The PDK used here is IHP SG13G2 with a modified .lib file: the timing, capacitance and power values were changed, while the .lef, .gds and wire RC files are unchanged. All results below are for the modified .lib, and differ from what the original PDK gives.

`config.mk`:
```
export PLATFORM = ihp-sg13g2
export DESIGN_NAME = spi_flash_word_reader
export DESIGN_NICKNAME = d
export VERILOG_FILES = /design/src/rtl/spi_flash_word_reader.sv
export SDC_FILE = /design/constraint.sdc
export NUM_CORES = 1
export LEC_CHECK = 0
export ABC_CLOCK_PERIOD_IN_PS = 1500
export BUFFER_PORTS_ARGS = -buffer_cell sg13g2_buf_2
export CAP_MARGIN = 20
export CORE_ASPECT_RATIO = 0.5
export CORE_MARGIN = 24
export CORE_UTILIZATION = 32
export DETAILED_ROUTE_END_ITERATION = 10
export LIB_FILES = /design/modified/sg13g2_stdcell_typ_1p20V_25C.lib
export MAX_ROUTING_LAYER = Metal4
export PLACE_DENSITY = 0.55
export REMOVE_ABC_BUFFERS = 1
export SLEW_MARGIN = 5
export SYNTH_ARGS = -nofsm -noshare
export SYNTH_HDL_FRONTEND = slang
export SYNTH_SLANG_ARGS = --single-unit
```
`constraint.sdc`:
```
create_clock -name clock -period 1.5 [get_ports clock]
set_input_delay 0.075 -clock clock [delete_from_list [all_inputs] [get_ports clock]]
set_output_delay 0.075 -clock clock [all_outputs]
set_load 0.05 [all_outputs]
```
`src/rtl/spi_flash_word_reader.sv`:
```
// SPI mode-0 master that fetches little-endian 32-bit words from a serial NOR flash
// with the 0x03 READ command, optionally waking the part with 0xAB after reset.
module spi_flash_word_reader #(
  parameter int CLK_DIV       = 2,
  parameter int WAKE_ON_RESET = 1
) (
  input  logic        clock,
  input  logic        resetb,
  input  logic        req_valid,
  output logic        req_ready,
  input  logic [23:0] req_addr,
  output logic        rsp_valid,
  output logic [31:0] rsp_data,
  output logic        flash_csb,
  output logic        flash_clk,
  output logic        flash_io0,
  input  logic        flash_io1
);

  localparam int CW = $clog2(2 * CLK_DIV);
  localparam logic [CW-1:0] CNT_LAST     = CW'(2 * CLK_DIV - 1);
  localparam logic [CW-1:0] CNT_PRE_RISE = CW'(CLK_DIV - 1);
  localparam logic [CW-1:0] CNT_RISE     = CW'(CLK_DIV);

  typedef enum logic [2:0] {WAKE, GAP, IDLE, CMD, ADDR, DATA, DONE} state_t;

  state_t        state_reg, state_next;
  logic          lead_reg, lead_next;
  logic [CW-1:0] cnt_reg, cnt_next;
  logic [4:0]    bit_reg, bit_next;
  logic [31:0]   out_reg, out_next;
  logic [31:0]   in_reg, in_next;
  logic [31:0]   data_reg, data_next;
  logic          csb_reg, csb_next;
  logic          fclk_reg, fclk_next;
  logic          io0_reg, io0_next;
  logic          ready_reg, ready_next;
  logic          valid_reg, valid_next;

  logic [4:0]    phase_last;
  state_t        phase_follow;
  logic          shifting;

  always_ff @(posedge clock or negedge resetb) begin
    if (!resetb) begin
      if (WAKE_ON_RESET != 0) state_reg <= WAKE;
      else                    state_reg <= IDLE;
      lead_reg  <= 1'b1;
      cnt_reg   <= '0;
      bit_reg   <= '0;
      out_reg   <= {8'hAB, 24'h000000};
      in_reg    <= '0;
      data_reg  <= '0;
      csb_reg   <= 1'b1;
      fclk_reg  <= 1'b0;
      io0_reg   <= 1'b0;
      ready_reg <= 1'b0;
      valid_reg <= 1'b0;
    end else begin
      state_reg <= state_next;
      lead_reg  <= lead_next;
      cnt_reg   <= cnt_next;
      bit_reg   <= bit_next;
      out_reg   <= out_next;
      in_reg    <= in_next;
      data_reg  <= data_next;
      csb_reg   <= csb_next;
      fclk_reg  <= fclk_next;
      io0_reg   <= io0_next;
      ready_reg <= ready_next;
      valid_reg <= valid_next;
    end
  end

  always_comb begin
    state_next   = state_reg;
    lead_next    = lead_reg;
    cnt_next     = cnt_reg;
    bit_next     = bit_reg;
    out_next     = out_reg;
    in_next      = in_reg;
    data_next    = data_reg;
    phase_last   = 5'd31;
    phase_follow = DONE;

    case (state_reg)
      WAKE:    begin phase_last = 5'd7;  phase_follow = GAP;  end
      CMD:     begin phase_last = 5'd7;  phase_follow = ADDR; end
      ADDR:    begin phase_last = 5'd23; phase_follow = DATA; end
      default: begin phase_last = 5'd31; phase_follow = DONE; end
    endcase

    case (state_reg)
      WAKE, CMD, ADDR, DATA: begin
        // The lead cycle gives csb/io0 setup before the first bit's low phase.
        if (lead_reg) begin
          lead_next = 1'b0;
          cnt_next  = '0;
        end else begin
          if (state_reg == DATA && cnt_reg == CNT_PRE_RISE)
            in_next = {in_reg[30:0], flash_io1};
          if (cnt_reg == CNT_LAST) begin
            cnt_next = '0;
            bit_next = bit_reg + 5'd1;
            out_next = {out_reg[30:0], 1'b0};
            if (bit_reg == phase_last) begin
              bit_next   = '0;
              state_next = phase_follow;
            end
          end else begin
            cnt_next = cnt_reg + 1'b1;
          end
        end
      end
      GAP: begin
        if (cnt_reg == CNT_LAST) begin
          state_next = IDLE;
          cnt_next   = '0;
        end else begin
          cnt_next = cnt_reg + 1'b1;
        end
      end
      IDLE: begin
        if (req_valid) begin
          state_next = CMD;
          lead_next  = 1'b1;
          cnt_next   = '0;
          bit_next   = '0;
          out_next   = {8'h03, req_addr & 24'hFF_FFFC};
        end
      end
      DONE: begin
        state_next = GAP;
        cnt_next   = '0;
      end
      default: state_next = IDLE;
    endcase

    // Pin values are derived from the upcoming state so every output is registered.
    shifting   = state_next inside {WAKE, CMD, ADDR, DATA};
    csb_next   = !shifting;
    fclk_next  = shifting && !lead_next && (cnt_next >= CNT_RISE);
    io0_next   = shifting && (state_next != DATA) && out_next[31];
    ready_next = (state_next == IDLE);
    valid_next = (state_next == DONE);
    if (valid_next)
      data_next = {in_next[7:0], in_next[15:8], in_next[23:16], in_next[31:24]};
  end

  assign req_ready = ready_reg;
  assign rsp_valid = valid_reg;
  assign rsp_data  = data_reg;
  assign flash_csb = csb_reg;
  assign flash_clk = fclk_reg;
  assign flash_io0 = io0_reg;

endmodule

```
`ihp-sg13g2_excerpts/config.mk`:
```
# Excerpt of ihp-sg13g2/config.mk
# A value set with ?= is a default, which the design's own settings replace.
export DONT_USE_CELLS += \
sg13g2_lgcp_1 \
sg13g2_sighold \
sg13g2_slgcp_1 \
sg13g2_dfrbp_2
export CORE_MARGIN ?= 17.5
export PLACE_DENSITY ?= 0.65
export MIN_ROUTING_LAYER    ?= Metal2
export MAX_ROUTING_LAYER    ?= Metal5
```
`ihp-sg13g2_excerpts/tech.lef`:
```
# Excerpt of ihp-sg13g2/lef/sg13g2_tech.lef
LAYER Metal1
  TYPE ROUTING ;
  DIRECTION HORIZONTAL ;
  PITCH 0.42 ;
  WIDTH 0.16 ;
END Metal1
LAYER Metal2
  TYPE ROUTING ;
  DIRECTION VERTICAL ;
  PITCH 0.48 ;
  WIDTH 0.20 ;
END Metal2
LAYER Metal3
  TYPE ROUTING ;
  DIRECTION HORIZONTAL ;
  PITCH 0.42 ;
  WIDTH 0.20 ;
END Metal3
LAYER Metal4
  TYPE ROUTING ;
  DIRECTION VERTICAL ;
  PITCH 0.48 ;
  WIDTH 0.20 ;
END Metal4
LAYER Metal5
  TYPE ROUTING ;
  DIRECTION HORIZONTAL ;
  PITCH 0.42 ;
  WIDTH 0.20 ;
END Metal5
# Excerpt of ihp-sg13g2/lef/sg13g2_stdcell.lef
SITE CoreSite
  CLASS CORE ;
  SIZE 0.48 BY 3.78 ;
END CoreSite
```
`ihp-sg13g2_excerpts/setRC.tcl`:
```
# Excerpt of ihp-sg13g2/setRC.tcl
# kohm/um and pF/um, for estimates until the routed wires are extracted.
set_layer_rc -layer Metal2 -resistance 2.53519E-03 -capacitance 1.69121E-04
set_layer_rc -layer Metal3 -resistance 1.54329E-03 -capacitance 1.82832E-04
set_layer_rc -layer Metal4 -resistance 6.31424E-04 -capacitance 1.66454E-04
set_layer_rc -layer Metal5 -resistance 6.84051E-04 -capacitance 8.57431E-05
set_wire_rc -signal -resistance 2.07259E-03 -capacitance 1.73072E-04
set_wire_rc -clock -resistance 2.48603E-03 -capacitance 1.44812E-04
```
`ihp-sg13g2_excerpts/modified/cells.lib`:
```
/* Modified .lib (not the original IHP SG13G2 values) */
/* An excerpt, not the whole library; the values are the modified ones that the flow read. Cells:
   for some kinds of gate, the type with the most total area after synthesis of the first run. It
   also covers part of the worst setup path after synthesis of the first run. Delay tables are given
   for some arcs of that path, cut to the rows and columns near its slews and loads. Of an arc's
   conditions, only those that set its delay on the path are kept. The other tables are samples, cut
   to their first index points. Other cells, attributes and tables are omitted. */
/* /design/modified/sg13g2_stdcell_typ_1p20V_25C.lib (modified) */
library (sg13g2_stdcell_typ_1p20V_25C) {
  delay_model : table_lookup;
  capacitive_load_unit (1,pf);
  leakage_power_unit : "1pW";
  time_unit : "1ns";
  voltage_unit : "1V";
  nom_voltage : 1.2;
  power_lut_template (POWER_7x7ds1) {
    variable_1 : input_transition_time;
    variable_2 : total_output_net_capacitance;
  }
  lu_table_template (TIMING_DELAY_7x7ds1) {
    variable_1 : input_net_transition;
    variable_2 : total_output_net_capacitance;
  }
  power_lut_template (passive_POWER_7x1ds1) {
    variable_1 : input_transition_time;
  }
  cell (sg13g2_a21o_1) {
    area : 12.7008;
    pin (X) {
      direction : "output";
      function : "((A1*A2)+B1)";
      timing () {
        related_pin : "A2";
        timing_sense : positive_unate;
        timing_type : combinational;
        when : "!B1";
        cell_fall (TIMING_DELAY_7x7ds1) {
          index_1 ("0.0966, 0.174, 0.3294");
          index_2 ("0.001, 0.0234, 0.039");
          values ( \
            "0.19507, 0.291474, 0.344929", \
            "0.227258, 0.325699, 0.379593", \
            "0.275295, 0.378244, 0.432753" \
          );
        }
      }
    }
    pin (A1) {
      direction : "input";
      capacitance : 0.00307087;
    }
    pin (A2) {
      direction : "input";
      capacitance : 0.00317229;
    }
    pin (B1) {
      direction : "input";
      capacitance : 0.00297374;
    }
  }
  cell (sg13g2_a22oi_1) {
    area : 10.8486;
    cell_leakage_power : 81.9304;
    pin (Y) {
      direction : "output";
      function : "!((A1*A2)+(B1*B2))";
    }
    pin (A1) {
      direction : "input";
      capacitance : 0.00350708;
    }
    pin (A2) {
      direction : "input";
      capacitance : 0.00349813;
    }
    pin (B1) {
      direction : "input";
      capacitance : 0.00343279;
    }
    pin (B2) {
      direction : "input";
      capacitance : 0.00340739;
    }
  }
  cell (sg13g2_and2_1) {
    area : 9.072;
    cell_leakage_power : 110.088;
    pin (X) {
      direction : "output";
      function : "(A*B)";
      timing () {
        related_pin : "A";
        timing_sense : positive_unate;
        timing_type : combinational;
        cell_rise (TIMING_DELAY_7x7ds1) {
          index_1 ("0.0186, 0.0966, 0.174");
          index_2 ("0.001, 0.0234, 0.039");
          values ( \
            "0.0629826, 0.128328, 0.169846", \
            "0.0935628, 0.159833, 0.201278", \
            "0.11363, 0.180685, 0.222346" \
          );
        }
      }
    }
    pin (A) {
      direction : "input";
      capacitance : 0.00221203;
    }
    pin (B) {
      direction : "input";
      capacitance : 0.00220642;
    }
  }
  cell (sg13g2_buf_1) {
    area : 7.2576;
    cell_leakage_power : 57.3648;
    pin (X) {
      direction : "output";
      function : "A";
    }
    pin (A) {
      direction : "input";
      capacitance : 0.00255763;
    }
  }
  cell (sg13g2_buf_8) {
    area : 23.5872;
    pin (X) {
      direction : "output";
      function : "A";
      timing () {
        related_pin : "A";
        timing_sense : positive_unate;
        timing_type : combinational;
        cell_rise (TIMING_DELAY_7x7ds1) {
          index_1 ("0.0186, 0.0966, 0.174");
          index_2 ("0.001, 0.1872");
          values ( \
            "0.0569878, 0.131285", \
            "0.0955521, 0.171049", \
            "0.120642, 0.198141" \
          );
        }
      }
    }
    pin (A) {
      direction : "input";
      capacitance : 0.00967933;
    }
  }
  cell (sg13g2_dfrbpq_1) {
    area : 48.9888;
    cell_leakage_power : 270.573;
    pin (Q) {
      direction : "output";
      function : "IQ";
      timing () {
        related_pin : "CLK";
        timing_sense : non_unate;
        timing_type : rising_edge;
        cell_rise (TIMING_DELAY_7x7ds1) {
          index_1 ("0.0186, 0.0966");
          index_2 ("0.001, 0.0234, 0.039");
          values ( \
            "0.203206, 0.288023, 0.344334", \
            "0.252048, 0.337613, 0.394074" \
          );
        }
      }
    }
    pin (CLK) {
      direction : "input";
      capacitance : 0.00243732;
      internal_power () {
        rise_power (passive_POWER_7x1ds1) {
          index_1 ("0.0186, 0.0966");
          values ( \
            "0.0153551, 0.0148181" \
          );
        }
      }
    }
    pin (D) {
      direction : "input";
      capacitance : 0.00124927;
    }
    pin (RESET_B) {
      direction : "input";
      capacitance : 0.00447626;
    }
    ff (IQ,IQN) {
      clear : "RESET_B'";
      clocked_on : "CLK";
      next_state : "D";
    }
  }
  cell (sg13g2_inv_1) {
    area : 5.4432;
    cell_leakage_power : 45.9923;
    pin (Y) {
      direction : "output";
      function : "!(A)";
      timing () {
        related_pin : "A";
        timing_sense : negative_unate;
        timing_type : combinational;
        cell_rise (TIMING_DELAY_7x7ds1) {
          index_1 ("0.0186, 0.0966");
          index_2 ("0.001, 0.0234, 0.039");
          values ( \
            "0.0178913, 0.0738603, 0.111479", \
            "0.0346551, 0.11082, 0.149938" \
          );
        }
      }
    }
    pin (A) {
      direction : "input";
      capacitance : 0.00246601;
    }
  }
  cell (sg13g2_mux2_1) {
    area : 18.144;
    cell_leakage_power : 174.901;
    pin (X) {
      direction : "output";
      function : "(!S*A0)+(S*A1)";
      timing () {
        related_pin : "S";
        timing_sense : negative_unate;
        timing_type : combinational;
        when : "(A0 * !A1)";
        cell_rise (TIMING_DELAY_7x7ds1) {
          index_1 ("0.0186, 0.0966");
          index_2 ("0.001, 0.0234");
          values ( \
            "0.117873, 0.1885", \
            "0.15184, 0.222573" \
          );
        }
      }
      internal_power () {
        related_pin : "S";
        rise_power (POWER_7x7ds1) {
          index_1 ("0.0186, 0.0966");
          index_2 ("0.001, 0.0234, 0.039");
          values ( \
            "0.00953061, 0.00993024, 0.00995911", \
            "0.0094347, 0.00981407, 0.00987539" \
          );
        }
      }
    }
    pin (A0) {
      direction : "input";
      capacitance : 0.00236347;
    }
    pin (A1) {
      direction : "input";
      capacitance : 0.00245192;
    }
    pin (S) {
      direction : "input";
      capacitance : 0.00429276;
    }
  }
  cell (sg13g2_nand3_1) {
    area : 9.072;
    cell_leakage_power : 47.9516;
    pin (Y) {
      direction : "output";
      function : "!(A*B*C)";
      timing () {
        related_pin : "B";
        timing_sense : negative_unate;
        timing_type : combinational;
        cell_fall (TIMING_DELAY_7x7ds1) {
          index_1 ("0.174, 0.3294");
          index_2 ("0.001, 0.0234");
          values ( \
            "0.117653, 0.310625", \
            "0.145841, 0.376403" \
          );
        }
      }
    }
    pin (A) {
      direction : "input";
      capacitance : 0.00328294;
    }
    pin (B) {
      direction : "input";
      capacitance : 0.00343082;
    }
    pin (C) {
      direction : "input";
      capacitance : 0.00339625;
    }
  }
  cell (sg13g2_nor2_1) {
    area : 7.2576;
    cell_leakage_power : 67.168;
    pin (Y) {
      direction : "output";
      function : "!(A+B)";
      timing () {
        related_pin : "A";
        timing_sense : negative_unate;
        timing_type : combinational;
        cell_rise (TIMING_DELAY_7x7ds1) {
          index_1 ("0.0186, 0.0966");
          index_2 ("0.001, 0.0234");
          values ( \
            "0.0633413, 0.261105", \
            "0.099072, 0.3081" \
          );
        }
      }
    }
    pin (A) {
      direction : "input";
      capacitance : 0.00240214;
    }
    pin (B) {
      direction : "input";
      capacitance : 0.00230606;
    }
  }
  cell (sg13g2_o21ai_1) {
    area : 9.072;
    cell_leakage_power : 130.439;
    pin (Y) {
      direction : "output";
      function : "!((A1+A2)*B1)";
      timing () {
        related_pin : "A1";
        timing_sense : negative_unate;
        timing_type : combinational;
        cell_rise (TIMING_DELAY_7x7ds1) {
          index_1 ("0.0186, 0.0966, 0.174");
          index_2 ("0.001, 0.0234");
          values ( \
            "0.0989254, 0.330968", \
            "0.141115, 0.378927", \
            "0.168548, 0.419972" \
          );
        }
      }
      internal_power () {
        related_pin : "B1";
        rise_power (POWER_7x7ds1) {
          index_1 ("0.0186, 0.0966, 0.174");
          index_2 ("0.001, 0.0234");
          values ( \
            "0.00284813, 0.00371182", \
            "0.0025902, 0.00331488", \
            "0.00283957, 0.00307161" \
          );
        }
      }
    }
    pin (A1) {
      direction : "input";
      capacitance : 0.00300068;
    }
    pin (A2) {
      direction : "input";
      capacitance : 0.00297313;
    }
    pin (B1) {
      direction : "input";
      capacitance : 0.00285657;
    }
  }
  cell (sg13g2_or2_1) {
    area : 9.072;
    cell_leakage_power : 87.3202;
    pin (X) {
      direction : "output";
      function : "(A+B)";
      timing () {
        related_pin : "A";
        timing_sense : positive_unate;
        timing_type : combinational;
        cell_rise (TIMING_DELAY_7x7ds1) {
          index_1 ("0.0186, 0.0966, 0.174");
          index_2 ("0.001, 0.0234");
          values ( \
            "0.0603124, 0.130905", \
            "0.100078, 0.17123", \
            "0.125722, 0.197804" \
          );
        }
      }
    }
    pin (A) {
      direction : "input";
      capacitance : 0.00202437;
    }
    pin (B) {
      direction : "input";
      capacitance : 0.00188364;
    }
  }
  cell (sg13g2_xor2_1) {
    area : 14.5152;
    cell_leakage_power : 123.827;
    pin (X) {
      direction : "output";
      function : "(A^B)";
      timing () {
        related_pin : "A";
        timing_sense : non_unate;
        timing_type : combinational;
        cell_rise (TIMING_DELAY_7x7ds1) {
          index_1 ("0.0186, 0.0966, 0.174");
          index_2 ("0.001, 0.0234");
          values ( \
            "0.0880893, 0.286", \
            "0.131009, 0.33565", \
            "0.157275, 0.377445" \
          );
        }
      }
    }
    pin (A) {
      direction : "input";
      capacitance : 0.00591763;
    }
    pin (B) {
      direction : "input";
      capacitance : 0.00528968;
    }
  }
}
```
The following results are with the modified .lib, not the original.
# --- Word level (Yosys, flattened, before mapping) ---
# Index checks and enable logic that the tools add are counted.
word_totals:
  output_inout_bits: 37
  ff_bits: 112
  elab_cells: 74
  inputBits: 28
classes:
  muxes: 26
  add_sub_neg: 2
  n_reduce_logical: 14
  eq_ne: 18
  order_cmp: 1
op_table:
  columns: ["op", "count"]
  rows:
  - ["$mux W32", 6]
  - ["$pmux W32 S2", 1]
  - ["$mux W5", 4]
  - ["$pmux W5 S2", 2]
  - ["$eq A3 B3 Y1 const B", 6]
  - ["$mux W3", 5]
  - ["$eq A3 B2 Y1 const B", 4]
  - ["$pmux W3 S4", 1]
  - ["$pmux W3 S3", 1]
  - ["$pmux W2 S4", 1]
  - ["$logic_not A3 Y1", 2]
  - ["$mux W2", 3]
  - ["$ne A2 B2 Y1 const B", 3]
  - ["$add A5 B1 Y5 const B", 1]
  - ["$eq A5 B5 Y1", 1]
  - ["$logic_and A1 B1 Y1", 5]
  - ["$reduce_and A4 Y1", 1]
  - ["$reduce_bool A4 Y1", 1]
  - ["$reduce_or A4 Y1", 1]
  - ["$eq A3 B1 Y1 const B", 1]
  - ["$ne A3 B3 Y1 const B", 1]
  - ["$add A2 B1 Y2 const B", 1]
  - ["$eq A2 B1 Y1 const B", 1]
  - ["$eq A2 B2 Y1 const B", 1]
  - ["6 further kinds", 7]

# --- Logic depth before layout (Yosys ltp) ---
# Gate-level depths: netlist of the first run.
logic_depth:
  depth_word: 12
  ltp_mapped: 8
  depth_no_buf: 5

# --- Worst setup path before layout of the first run ---
# OpenSTA, ideal clock, no wires.
synth_path:
  path_kind: "register to register"
  startpoint: "register state_reg[1]"
  endpoint: "register data_reg[0] (netlist: rsp_data[0])"
  setup_time_ns: 0.159
  arrival_ns: 1.502
  stages_incl_launch_ff: 9
  synth_period_minus_slack_ns: 1.660
  slack_ns: -0.160
  required_time_ns: 1.341
  path_cell_list: "dfrbpq_1 buf_8 nand3b_1 a21o_1 a221oi_1 nand3_1 buf_4 buf_8 mux2_1"
synth_via:
  elab_chain_cells: 9
synth_lines:
  columns: ["item", "line_no", "rtl"]
  rows:
  - ["start: declaration", "27", "state_t state_reg, state_next;"]
  - ["start signal: assignment", "60", "state_reg <= state_next;"]
  - ["$eq A3 B2 Y1 / $logic_not A3 Y1 (equally long branches)", "86, 93", null]
  - ["$reduce_or A2 Y1 (no line)", null, null]
  - ["$pmux W5 S2", "86", "case (state_reg)"]
  - ["$eq A5 B5 Y1", "106", "if (bit_reg == phase_last) begin"]
  - ["$mux W3", "106", null]
  - ["$mux W3", "102", "if (cnt_reg == CNT_LAST) begin"]
  - ["$mux W3", "96", "if (lead_reg) begin"]
  - ["$pmux W3 S4", "93", "case (state_reg)"]
  - ["$eq A3 B3 Y1", "145", "valid_next = (state_next == DONE);"]
  - ["end signal: assignment", "66", "data_reg <= data_next;"]
  - ["end: declaration", "33", "logic [31:0] data_reg, data_next;"]
# Parallel ways exist; a longest one is shown, timed or not.
# A chain may end at the register's enable or synchronous reset.

# --- Final worst setup path of the first run ---
layout_path:
  startpoint: "register state_reg[0]"
  endpoint: "register data_reg[15] (netlist: rsp_data[15])"
# The elaborated chain is that of the path after synthesis.

# --- The excerpt's cells in the synthesized netlist of the first run ---
synth_cell_usage:
  columns: ["lib_cell", "count", "total_area_um2"]
  rows:
  - ["dfrbpq_1", 110, 5388.8]
  - ["mux2_1", 65, 1179.4]
  - ["o21ai_1", 44, 399.2]
  - ["a22oi_1", 24, 260.4]
  - ["inv_1", 30, 163.3]
  - ["buf_1", 18, 130.6]
  - ["nand3_1", 11, 99.8]
  - ["buf_8", 4, 94.3]
  - ["nor2_1", 9, 65.3]
  - ["and2_1", 7, 63.5]
  - ["a21o_1", 4, 50.8]
  - ["or2_1", 4, 36.3]
  - ["xor2_1", 2, 29.0]
  - ["types not in the excerpt (14)", 45, 457.2]
  - ["total", 377, 8417.9]

# --- Cell delays on the worst setup path before layout of the first run ---
# OpenSTA, ideal clock, no wires.
synth_path_start:
  path_kind: "register to register"
  launch_clock_arrival_ns: 0.0000
synth_arcs:
  columns: ["lib_cell", "pins", "edges", "in_slew_ns", "fanout", "load_pF", "cell_delay_ns"]
  rows:
  - ["dfrbpq_1", "CLK -> Q", "rise -> rise", 0.0000, 1, 0.0098, 0.2250]
  - ["buf_8", "A -> X", "rise -> rise", 0.0664, 9, 0.0305, 0.0925]
  - ["nand3b_1", "C -> Y", "rise -> fall", 0.0313, 3, 0.0093, 0.1404]
  - ["a21o_1", "A2 -> X", "fall -> fall", 0.1342, 2, 0.0067, 0.2354]
  - ["a221oi_1", "A2 -> Y", "fall -> rise", 0.0583, 3, 0.0083, 0.2944]
  - ["nand3_1", "B -> Y", "rise -> fall", 0.2549, 1, 0.0040, 0.1609]
  - ["buf_4", "A -> X", "fall -> fall", 0.1070, 6, 0.0413, 0.1343]
  - ["buf_8", "A -> X", "fall -> fall", 0.0490, 10, 0.0425, 0.0941]
  - ["mux2_1", "S -> X", "fall -> rise", 0.0329, 1, 0.0012, 0.1249]
synth_path_end:
  arrival_ns: 1.5017
  required_time_ns: 1.3415
  slack_ns: -0.1602

The following results are with the modified .lib, not the original.
==> results of run 1 <==
cell type report:
cell class | count | share of cell area
Sequential cell | 110 | 0.488
Multi-Input combinational cell | 214 | 0.240
Timing Repair Buffer | 179 | 0.188
Clock buffer | 19 | 0.0691
Inverter | 30 | 0.0149
critical path, cell delays in order, from the launching register on:
cell and delay (ps):
dfrbpq_2 280, xor2_1 210, o21ai_1 160, a221oi_1 310
nand3_1 170, buf_4 140, buf_4 100, mux2_1 140
path summary, 6_finish.rpt:
kind | endpoint | slack, ps | cells past startpoint
max | rsp_data[15] | -160 | 7
min | out_reg[17] | 20 | 3
max reg2reg | rsp_data[15] | -160 | 7
min reg2reg | out_reg[8] | 380 | 2
max in group asynchronous | bit_reg[1] | 930 | 3
min in group asynchronous | in_reg[13] | 40 | 1
kinds of logic (layout without fill, tap and decap cells):
family                    Yosys count  after routing  share of synthesized area
AOI/OAI and AO/OA                  81             81                     0.0960
DFF                               110            110                      0.640
muxes                              65             65                      0.140
buffers and inverters              53            228                     0.0478
xor gates and xnor gates            3              3                    0.00517
and+or+nand+nor                    65             65                     0.0707
power groups by stage:
stage	registers [mW]	clock network, mW	logic [mW]
detailed placement	6.72	0	1.77
global placement	6.72	0	1.75
global route	6.72	3.59	2.27
CTS	6.68	3.49	1.92
floorplan	6.75	0	0.909
finish	6.68	3.43	2.09
stage by stage:
| step | cells | total power [mW] |
|---|---|---|
| 2_1_floorplan | 354 | 7.66 |
| 3_3_place_gp | 502 | 8.46 |
| 3_5_place_dp | 503 | 8.49 |
| 4_1_cts | 544 | 12.1 |
| 5_1_grt | 552 | 12.6 |
| 6_report | 552 | 12.2 |
Yosys cell counts, drive strengths merged (2+ instances only):
library cell / n / area (µm²)
nand3b: 3 / 38.1
xor2: 2 / 29.0
a221oi: 3 / 43.5
o21ai: 44 / 399
nor3: 3 / 27.2
or3: 2 / 25.4
nand2b: 3 / 27.2
and2: 7 / 63.5
nand3: 11 / 99.8
nor4: 3 / 32.7
inv: 30 / 163
nor2b: 4 / 39.9
a21o: 4 / 50.8
and3: 3 / 38.1
dfrbpq: 110 / 5390
nor2: 9 / 65.3
mux2: 65 / 1180
buf: 23 / 240
or2: 4 / 36.3
a21oi: 6 / 54.4
a22oi: 24 / 260
nand2: 12 / 87.1
what timing repair did:
action                                 CTS  global route
pin swaps                               14            15
resized for setup                       11            31
setup endpoints to repair               99            85
setup buffers                           19            11
hold buffers                             7             0
endpoints found under the hold margin    7             0
per-layer routing:
metal   GRT usage  share of wire  up-vias
Metal4          0         0.0082        0
Metal2      0.114           0.58     1472
Metal5          -              0        -
Metal3     0.0704           0.41       35
Metal1          -              -     1757
==> impl_results.md, run 1 <==
* Reg area at 5390 µm²
* Die W at 277 µm
* Metal3 Wirelength at 6110 µm
* DR iter-0 viols at 139
* CTS tree: done
* WL Metal2 at 8700 µm
* Clk slew on worst S/H paths at 30 ps
* Core Util, Final at 0.440
* Yosys warns at 1
* Via Count at 3264
* Crit path kind: register to register
* Avg Synthesized Cell Area at 22.3 µm²
* Power share of the clock group at 0.281
* Post-Route WL at 14900 µm
* DP Wirelength at 11100 µm
* # fillers at 1429
* Antenna cell count at 0
* Psw at 1.81 mW
* Worst Clk Skew at 12.2 ps
* Pre-CTS setup slack at -360 ps
* Final WS setup at -163 ps
* Mapped Cells at 377
* Max Cap Violations at 0
* Status: complete, but fails checks
* Final ANT Viol Nets at 0
* Well-Tap Cells at 0
* Unrepaired setup endpoints after global routing: true
* GPL Wtd Cong at 0.575
* Minimum clock period at 1660 ps
* Sequential share of power at 0.547
* Max-fanout violation count at 1
* Synthesized cell area at 8420 µm²
* Final net count at 580
* Post-DR wirelength/cell at 27.0 µm
* Die height at 163 µm
* Pwr Density at 1100 nW/µm²
* Setup-failing EPs final at 47
* Fmax at 601 MHz
* Largest net degree at the start of global routing at 17
* Hold_sp: req_addr[17]
* First-pass GRT wire length at 23600 µm
* Area Growth Syn to Fin at 31.2%
* CTS Sinks at 110
* CP startpoint kind: register
* Commonest non-fill, non-tap cells in the layout: dfrbpq_1, buf_2, buf_1
* Critical Path AT at 1830 ps
* Data required, critical path at 1670 ps
* FF-to-FF Start: state_reg[0]
* DRC at 0
* TritonCTS buffer count at 17
* Row cnt at 29
* Ys flop type: dfrbpq_1
* CTS Buffer Depth at 2
* Overflow after GRT at 0
* CP max FO at 6
* Die ar. at 45100 µm²
* Violated checks: max-fanout violations, negative setup slack
* Via density per instance at 5.91
* Vias in the first global route at 3665
* P_int at 10.4 mW
* Most common cell after layout, fill and taps aside: dfrbpq_1
* Hold slack at 23.6 ps
* Fin crit share at 1.11
* Worst slew pin tran at 267 ps
* Share of cells above drive strength 1 at 0.237
* Combinational power share at 0.172
* PortBufs at 62
* Detailed Routing Iterations Pass 1 at 4
* Initial antenna violation count at 0
* Final hold violations at 0
* P_leak at 515 nW
* DR WL Metal4 at 122 µm
* Sw frac at 0.149
* Design area at 11000 µm²
* CORE AREA at 25100 µm²
* CP startpoint: state_reg[0]
* Clk root buf: buf_8
* Yosys cell types at 27
* Max VDD drop at 0.0166 V
* Dpl cell area at 9620 µm²
* #FFs+latches synth at 110
* Initial Util at 0.335
* Max_slew headroom at 0.894
* Hold Path Class: input pin to register
* Max-slew violations at 0
* Worst setup EP type: register
* IO Count at 65
* Setup TNS at -5160 ps
* Multi-input logic area at 2650 µm²
* Sequential share of the synthesized area at 0.640
* Gr usage total at 0.0624
* Deepest level of the CTS H-tree at 4
* Clock Latency Late Sink at 320 ps
Note: power is estimated with default switching activity, not from simulation.
==> inputs of run 2 (changes only) <==
ABC_AREA = 1   (was default)
The following results are with the modified .lib, not the original.
==> run 2 against run 1 <==
The run still ends with max-fanout violations, negative setup slack unresolved. Core utilization up 5.1 points. Critical path depth up 9. Global-route usage up 0.73 points. First-iteration DRC count up 27%. Hold slack worse by 8.7 ps. Worst setup slack worse by 280 ps. Sequential cell count unchanged. Largest cell class unchanged.
==> impl_results.md, run 2 <==
* Psw at 2.51 mW (+38%)
* Core Util, Final at 0.491 (+0.0510)
* Yosys cell types at 21 (-22%)
* Max-fanout violation count at 1 (unchanged)
* Combinational power share at 0.284 (+0.112)
* Hold_sp: req_addr[22]
* Ys flop type: dfrbpq_1
* Max Cap Violations at 0 (unchanged)
* GR Layer Usage Metal2 at 0.130 (+0.0157)
* Initial antenna violation count at 0 (unchanged)
* Post-Route WL at 17100 µm (+14%)
* Antenna cell count at 0 (unchanged)
* Design area at 12500 µm² (+13%)
* Top post-synthesis cells by area: dfrbpq_1, nand2_1, mux2_1
* Vias in the first global route at 4121 (+12%)
* P_leak at 479 nW (-6.8%)
* Critical Path AT at 2110 ps (+280 ps)
* Clk slew on worst S/H paths at 30 ps (about the same)
* Fin crit share at 1.30 (+0.190)
* Pwr Total at 14.3 mW (+17%)
* Max-slew violations at 0 (unchanged)
* PortBufs at 62 (unchanged)
* Die height at 164 µm (+0.61%)
* Worst slew pin tran at 234 ps (-32.5 ps)
* Minimum clock period at 1950 ps (+285 ps)
* Via density per instance at 5.43 (-8.2%)
* Hold slack at 14.9 ps (-8.72 ps)
* Overflow after GRT at 0 (unchanged)
* Synthesized cell area at 8570 µm² (+1.7%)
* Max VDD drop at 0.0207 V (+25%)
* Yosys top cell area share at 0.629 (-0.0110)
* Mapped Cells at 466 (+24%)
* Crit path top cell by count: nand2_2
* Max_slew headroom at 0.907 (+0.0130)
* Die W at 279 µm (+0.72%)
* Commonest non-fill, non-tap cells in the layout: dfrbpq_1, buf_1, buf_2
* Synth top cells by count: nand2_1, dfrbpq_1, nand4_1
* Dpl cell area at 10200 µm² (+6.6%)
* #FFs+latches synth at 110 (unchanged)
* Data required, critical path at 1670 ps (about the same)
* Unrepaired setup endpoints after global routing: true
* Deepest level of the CTS H-tree at 4 (unchanged)
* Status: complete, but fails checks
* Area Growth Syn to Fin at 45.4%
* CTS tree: done
* Share of cells above drive strength 1 at 0.343 (+0.106)
* Gr usage total at 0.0697 (+0.00728)
* Pwr Density at 1140 nW/µm² (+3.6%)
* DP Wirelength at 12500 µm (+12%)
* Hold Path Class: input pin to register
* Largest net degree at the start of global routing at 17 (unchanged)
* Violated checks: max-fanout violations, negative setup slack
* CORE AREA at 25400 µm² (+1.0%)
* Avg Synthesized Cell Area at 18.4 µm² (-18%)
* Clk root buf: buf_8
* Post-DR wirelength/cell at 24.5 µm (-9.5%)
* Reg area at 5390 µm² (unchanged)
* Sequential share of the synthesized area at 0.629 (-0.0110)
* Row cnt at 29 (unchanged)
* TritonCTS buffer count at 17 (unchanged)
* CP startpoint: state_reg[1]
* First-pass GRT wire length at 26700 µm (+13%)
* Multi-input logic area at 3100 µm² (+17%)
* DR iter-0 viols at 177 (+27%)
* GPL Wtd Cong at 0.541 (-6.0%)
* Setup-failing EPs final at 65 (+38%)
* Power share of the clock group at 0.240 (-0.041)
* Most frequent cell after synthesis: nand2_1
* Final cell count without fillers at 697 (+26%)
* Initial Util at 0.338 (+0.00232)
* GR Util Metal3 at 0.0768 (+0.00639)
* Crit-path slowest cell: dfrbpq_2
* R2r setup slk at -450 ps (-280 ps)
* DRC at 0 (unchanged)
* CP max FO at 7 (+1)
* Placed Cells at 629 (+25%)
* CP Cell Sequence: inv_2 -> nand2_2 -> nand3_1 -> xnor2_1 -> nand3_1 -> buf_1 -> nand2_2 -> nand3_1 -> nand2_2 -> inv_4 -> nand3_1 -> buf_2 -> buf_2 -> buf_8 -> nand2_2 -> nand2_2
* Crit path kind: register to register
* Metal4 Use GR at 0 (unchanged)
* Die ar. at 45700 µm² (+1.3%)
* Critical Path Max Stage Delay at 260 ps (-50 ps)
* IO Count at 65 (unchanged)
* Clock Latency Late Sink at 320 ps (about the same)
* Sw frac at 0.176 (+0.0273)
* Final hold violations at 0 (unchanged)
* Gr busiest metal: Metal2
* Well-Tap Cells at 0 (unchanged)
* Final net count at 725 (+25%)
* Fmax at 513 MHz (-15%)
* Worst Clk Skew at 4.72 ps (-7.45 ps)
* Via Count at 3785 (+16%)
* Worst setup EP type: register
* CTS Buffer Depth at 2 (unchanged)
* Sequential share of power at 0.475 (-0.072)
* Final WS setup at -448 ps (-285 ps)
* CTS Sinks at 110 (unchanged)
* Most common cell after layout, fill and taps aside: dfrbpq_1
* CP startpoint kind: register
* # fillers at 1432 (+0.21%)
* FF-to-FF Start: state_reg[1]
* Detailed Routing Iterations Pass 1 at 4 (unchanged)
* Final ANT Viol Nets at 0 (unchanged)
* Cell taking the most area after synthesis: dfrbpq_1
* P_int at 11.7 mW (+13%)
* Yosys warns at 1 (unchanged)
==> run 2: worst max-delay path: cells and delay by family, from the launching register on <==
family / cells / cell delay, ps
flip-flops: 1 / 260
AND/OR/NAND/NOR: 9 / 790
XOR/XNOR: 1 / 250
buffers and inverters: 6 / 490
==> run 2: logic make-up after synthesis <==
group / share of synthesized area
DFF: 0.629
xor gates and xnor gates: 0.00339
and+or+nand+nor: 0.232
AOI/OAI and AO/OA: 0.0260
buffers and inverters: 0.0458
muxes: 0.0635
==> run 2: cell type report <==
cell class              instances  share of cell area
flip-flops and latches        110               0.433
multi-input cells             299               0.249
repair buffers                237               0.240
clock buffers                  19              0.0613
inverters                      32              0.0167
==> run 2: final timing paths <==
| check | to | depth (start not counted) |
|---|---|---|
| max in group asynchronous | in_reg[5] | 4 |
| hold / removal | out_reg[22] | 3 |
| setup reg to reg | rsp_data[11] | 16 |
| min in group asynchronous | rsp_data[20] | 2 |
| hold reg to reg | out_reg[28] | 1 |
| setup / recovery | rsp_data[11] | 16 |
==> run 2: what timing repair did <==
item                       4_1_cts  5_1_grt
pin swaps                       19       29
setup endpoints to repair       83      100
gates resized for setup         72       91
setup buffers                   49       23
hold buffers                    18        0
hold endpoints to repair        19        0
==> run 2: per-stage QoR <==
step           setup WS [ps]  TNS [ps]
2_1_floorplan          -1420    -84870
4_1_cts                 -411    -20190
3_3_place_gp            -441    -21800
3_5_place_dp            -483    -24160
6_report                -448    -15740
5_1_grt                 -601    -25770
==> run 2: metal layers <==
metal,vias up,routed length [µm],share of wire
Metal1,2101,-,-
Metal3,32,6810,0.40
Metal5,-,0,0
Metal2,1652,10100,0.59
Metal4,0,154,0.0090
==> run 2: power by group through the flow <==
stage               clock network [mW]  logic [mW]  registers [mW]
finish                            3.43        4.05            6.78
global route                      3.58        4.34            6.81
CTS                               3.48        3.66            6.75
global placement                     0        2.76            6.78
detailed placement                   0        2.78            6.78
floorplan                            0        1.18            6.79
==> inputs of run 3 (changes only) <==
==> constraint.sdc (replaced) <==
create_clock -name clock -period 1.5 [get_ports clock]
set_input_delay 0.3 -clock clock [delete_from_list [all_inputs] [get_ports clock]]
set_output_delay 0.3 -clock clock [all_outputs]
set_load 0.05 [all_outputs]
The following results are with the modified .lib, not the original.
==> run 3 against run 2 <==
Largest cell class unchanged. The run still ends with max-fanout violations, negative setup slack unresolved. Sequential cell count unchanged. Design area decreased by 5.4%. Sequential share of layout area increased by 2.5 points. Worst setup slack got worse by 21 ps. Global-route usage decreased by 0.20 points. Largest power group unchanged. Cell count decreased by 2.6%. Total power decreased by 3.9%. First-iteration DRC count decreased by 23%. Maximum frequency decreased by 1.1%.
==> impl_results.md, run 3 (synthesized netlist as in run 2, its figures left out) <==
* Final net count at 707 (-2.5%)
* Gr busiest metal: Metal2
* Buffers plus inverters on the worst setup path at 4 (-2)
* Max Cap Violations at 0 (unchanged)
* Crit path kind: register to register
* Power share of the clock group at 0.250 (+0.010)
* GR Layer Usage Metal2 at 0.126 (-0.00374)
* CP delay by family, top: simple AND/OR/NAND/NOR gates
* Core Util, Final at 0.465 (-0.0267)
* Reg area at 5390 µm² (about the same)
* GR Util Metal3 at 0.0747 (-0.00209)
* CORE AREA at 25400 µm² (unchanged)
* Die W at 279 µm (unchanged)
* Combinational power share at 0.258 (-0.026)
* Area Growth Syn to Fin at 37.5%
* Fmax at 508 MHz (-1.1%)
* Psw at 2.36 mW (-6.0%)
* GPL Wtd Cong at 0.545 (+0.81%)
* Share of cells above drive strength 1 at 0.302 (-0.0410)
* Sequential share of power at 0.492 (+0.017)
* DR iter-0 viols at 136 (-23%)
* Max_slew headroom at 0.911 (+0.00490)
* P_leak at 493 nW (+2.7%)
* Status: complete, but fails checks
* Well-Tap Cells at 0 (unchanged)
* Fin crit share at 1.31 (+0.0138)
* Via density per instance at 5.47 (+0.78%)
* Setup-failing EPs final at 41 (-37%)
* Largest net degree at the start of global routing at 17 (unchanged)
* Metal4 Use GR at 0 (unchanged)
* Violated checks: max-fanout violations, negative setup slack
* Initial Util at 0.338 (unchanged)
* Sw frac at 0.172 (-0.00373)
* Unrepaired setup endpoints after global routing: true
* Gr usage total at 0.0677 (-0.00196)
* Commonest non-fill, non-tap cells in the layout: nand2_1, dfrbpq_1, buf_1
* R2r setup slk at -470 ps (-20 ps)
* Deepest level of the CTS H-tree at 4 (unchanged)
* Clk root buf: buf_8
* Worst slew pin tran at 222 ps (-12.3 ps)
* Via Count at 3716 (-1.8%)
* Die height at 164 µm (unchanged)
* Worst Clk Skew at 3.53 ps (-1.18 ps)
* Pwr Density at 1160 nW/µm² (+1.6%)
* IO Count at 65 (unchanged)
* Crit-path slowest cell: dfrbpq_2
* Antenna cell count at 0 (unchanged)
* CP Cell Sequence: inv_2 -> nand2_2 -> nand3_1 -> xnor2_1 -> buf_2 -> nand3_1 -> nand2_1 -> nand3_1 -> nand2_2 -> nand3_1 -> buf_8 -> buf_8 -> nand2_2 -> nand2_2
* Die ar. at 45700 µm² (unchanged)
* DRC at 0 (unchanged)
* CTS Buffer Depth at 2 (unchanged)
* CP max FO at 8 (+1)
* Critical Path Max Stage Delay at 260 ps (about the same)
* First-pass GRT wire length at 26100 µm (-2.2%)
* Minimum clock period at 1970 ps (+20.7 ps)
* DP Wirelength at 12500 µm (+0.39%)
* Overflow after GRT at 0 (unchanged)
* Final WS setup at -469 ps (-20.7 ps)
* # fillers at 1475 (+3.0%)
* Data required, critical path at 1660 ps (about the same)
* Max VDD drop at 0.0120 V (-42%)
* CP startpoint kind: register
* Multi-input logic area at 2980 µm² (-4.0%)
* Vias in the first global route at 4108 (-0.32%)
* Clock Latency Late Sink at 320 ps (about the same)
* Critical Path AT at 2130 ps (+20 ps)
* Dpl cell area at 10300 µm² (+0.50%)
* Most common cell after layout, fill and taps aside: nand2_1
* Design area at 11800 µm² (-5.4%)
* Max-fanout violation count at 1 (unchanged)
* Max-slew violations at 0 (unchanged)
* Hold Path Class: input pin to register
* Detailed Routing Iterations Pass 1 at 4 (unchanged)
* CTS tree: done
* Initial antenna violation count at 0 (unchanged)
* Clk slew on worst S/H paths at 30 ps (about the same)
* Worst setup EP type: register
* Row cnt at 29 (unchanged)
* Post-Route WL at 16300 µm (-4.5%)
* Post-DR wirelength/cell at 24.0 µm (-2.0%)
* CTS Sinks at 110 (unchanged)
* Final ANT Viol Nets at 0 (unchanged)
* PortBufs at 62 (unchanged)
* P_int at 11.3 mW (-3.5%)
* Final hold violations at 0 (unchanged)
* TritonCTS buffer count at 17 (unchanged)
==> run 3: cell types whose count changed in the layout (fill, tap and decap cells not counted), moves of 6 or more <==
cell / change
nand2_1: +30
buf_16: -8
dlygate4sd3_1: -18
buf_2: +6
nand2_2: -30
==> run 3: power by group through the flow <==
stage               logic (mW)  clock network (mW)  registers, mW
detailed placement        2.80                   0           6.78
CTS                       3.18                3.46           6.74
floorplan                 1.18                   0           6.79
finish                    3.54                3.42           6.73
global route              3.83                3.58           6.77
global placement          2.78                   0           6.77
==> run 3: path summary, 6_finish.rpt <==
kind                               from            to  depth (start not counted)
setup / recovery           state_reg[1]  rsp_data[25]                         14
hold / removal              req_addr[2]    out_reg[2]                          3
setup reg to reg           state_reg[1]  rsp_data[25]                         14
hold reg to reg             rsp_data[3]   rsp_data[3]                          2
max in group asynchronous        resetb   rsp_data[0]                          3
min in group asynchronous        resetb  rsp_data[22]                          2
==> run 3: metal layers <==
layer | wire length (µm) | part of all wire | vias up
Metal5 | 0 | 0 | -
Metal4 | 29 | 0.0018 | 0
Metal3 | 6580 | 0.40 | 15
Metal2 | 9670 | 0.59 | 1638
Metal1 | - | - | 2063
==> run 3: cell type report <==
type,instances,area share
Inverter,32,0.0168
Sequential cell,110,0.458
Multi-Input combinational cell,299,0.253
Timing Repair Buffer,219,0.208
Clock buffer,19,0.0648
==> run 3: repair_timing <==
action | 4_1_cts | 5_1_grt
setup endpoints to repair | 76 | 102
pin swaps | 8 | 17
hold buffers | 0 | 0
setup buffers | 17 | 18
resized for setup | 48 | 53
==> run 3: metrics by stage <==
step	hold slack (ps)	worst slack, ps	power (mW)	instances	setup TNS (ps)
after CTS	179	-462	13.4	668	-20580
final	194	-469	13.7	679	-15550
after global placement	363	-439	9.55	632	-20050
after floorplan	342	-1420	7.97	441	-84870
after detailed placement	368	-603	9.59	632	-27540
after global routing	199	-630	14.2	679	-25040
==> run 3: worst min-delay path: cells and delay by family <==
family / cells / cell delay [ps]
simple gates: 1 / 40
compound gates: 1 / 60
buf+inv: 1 / 60
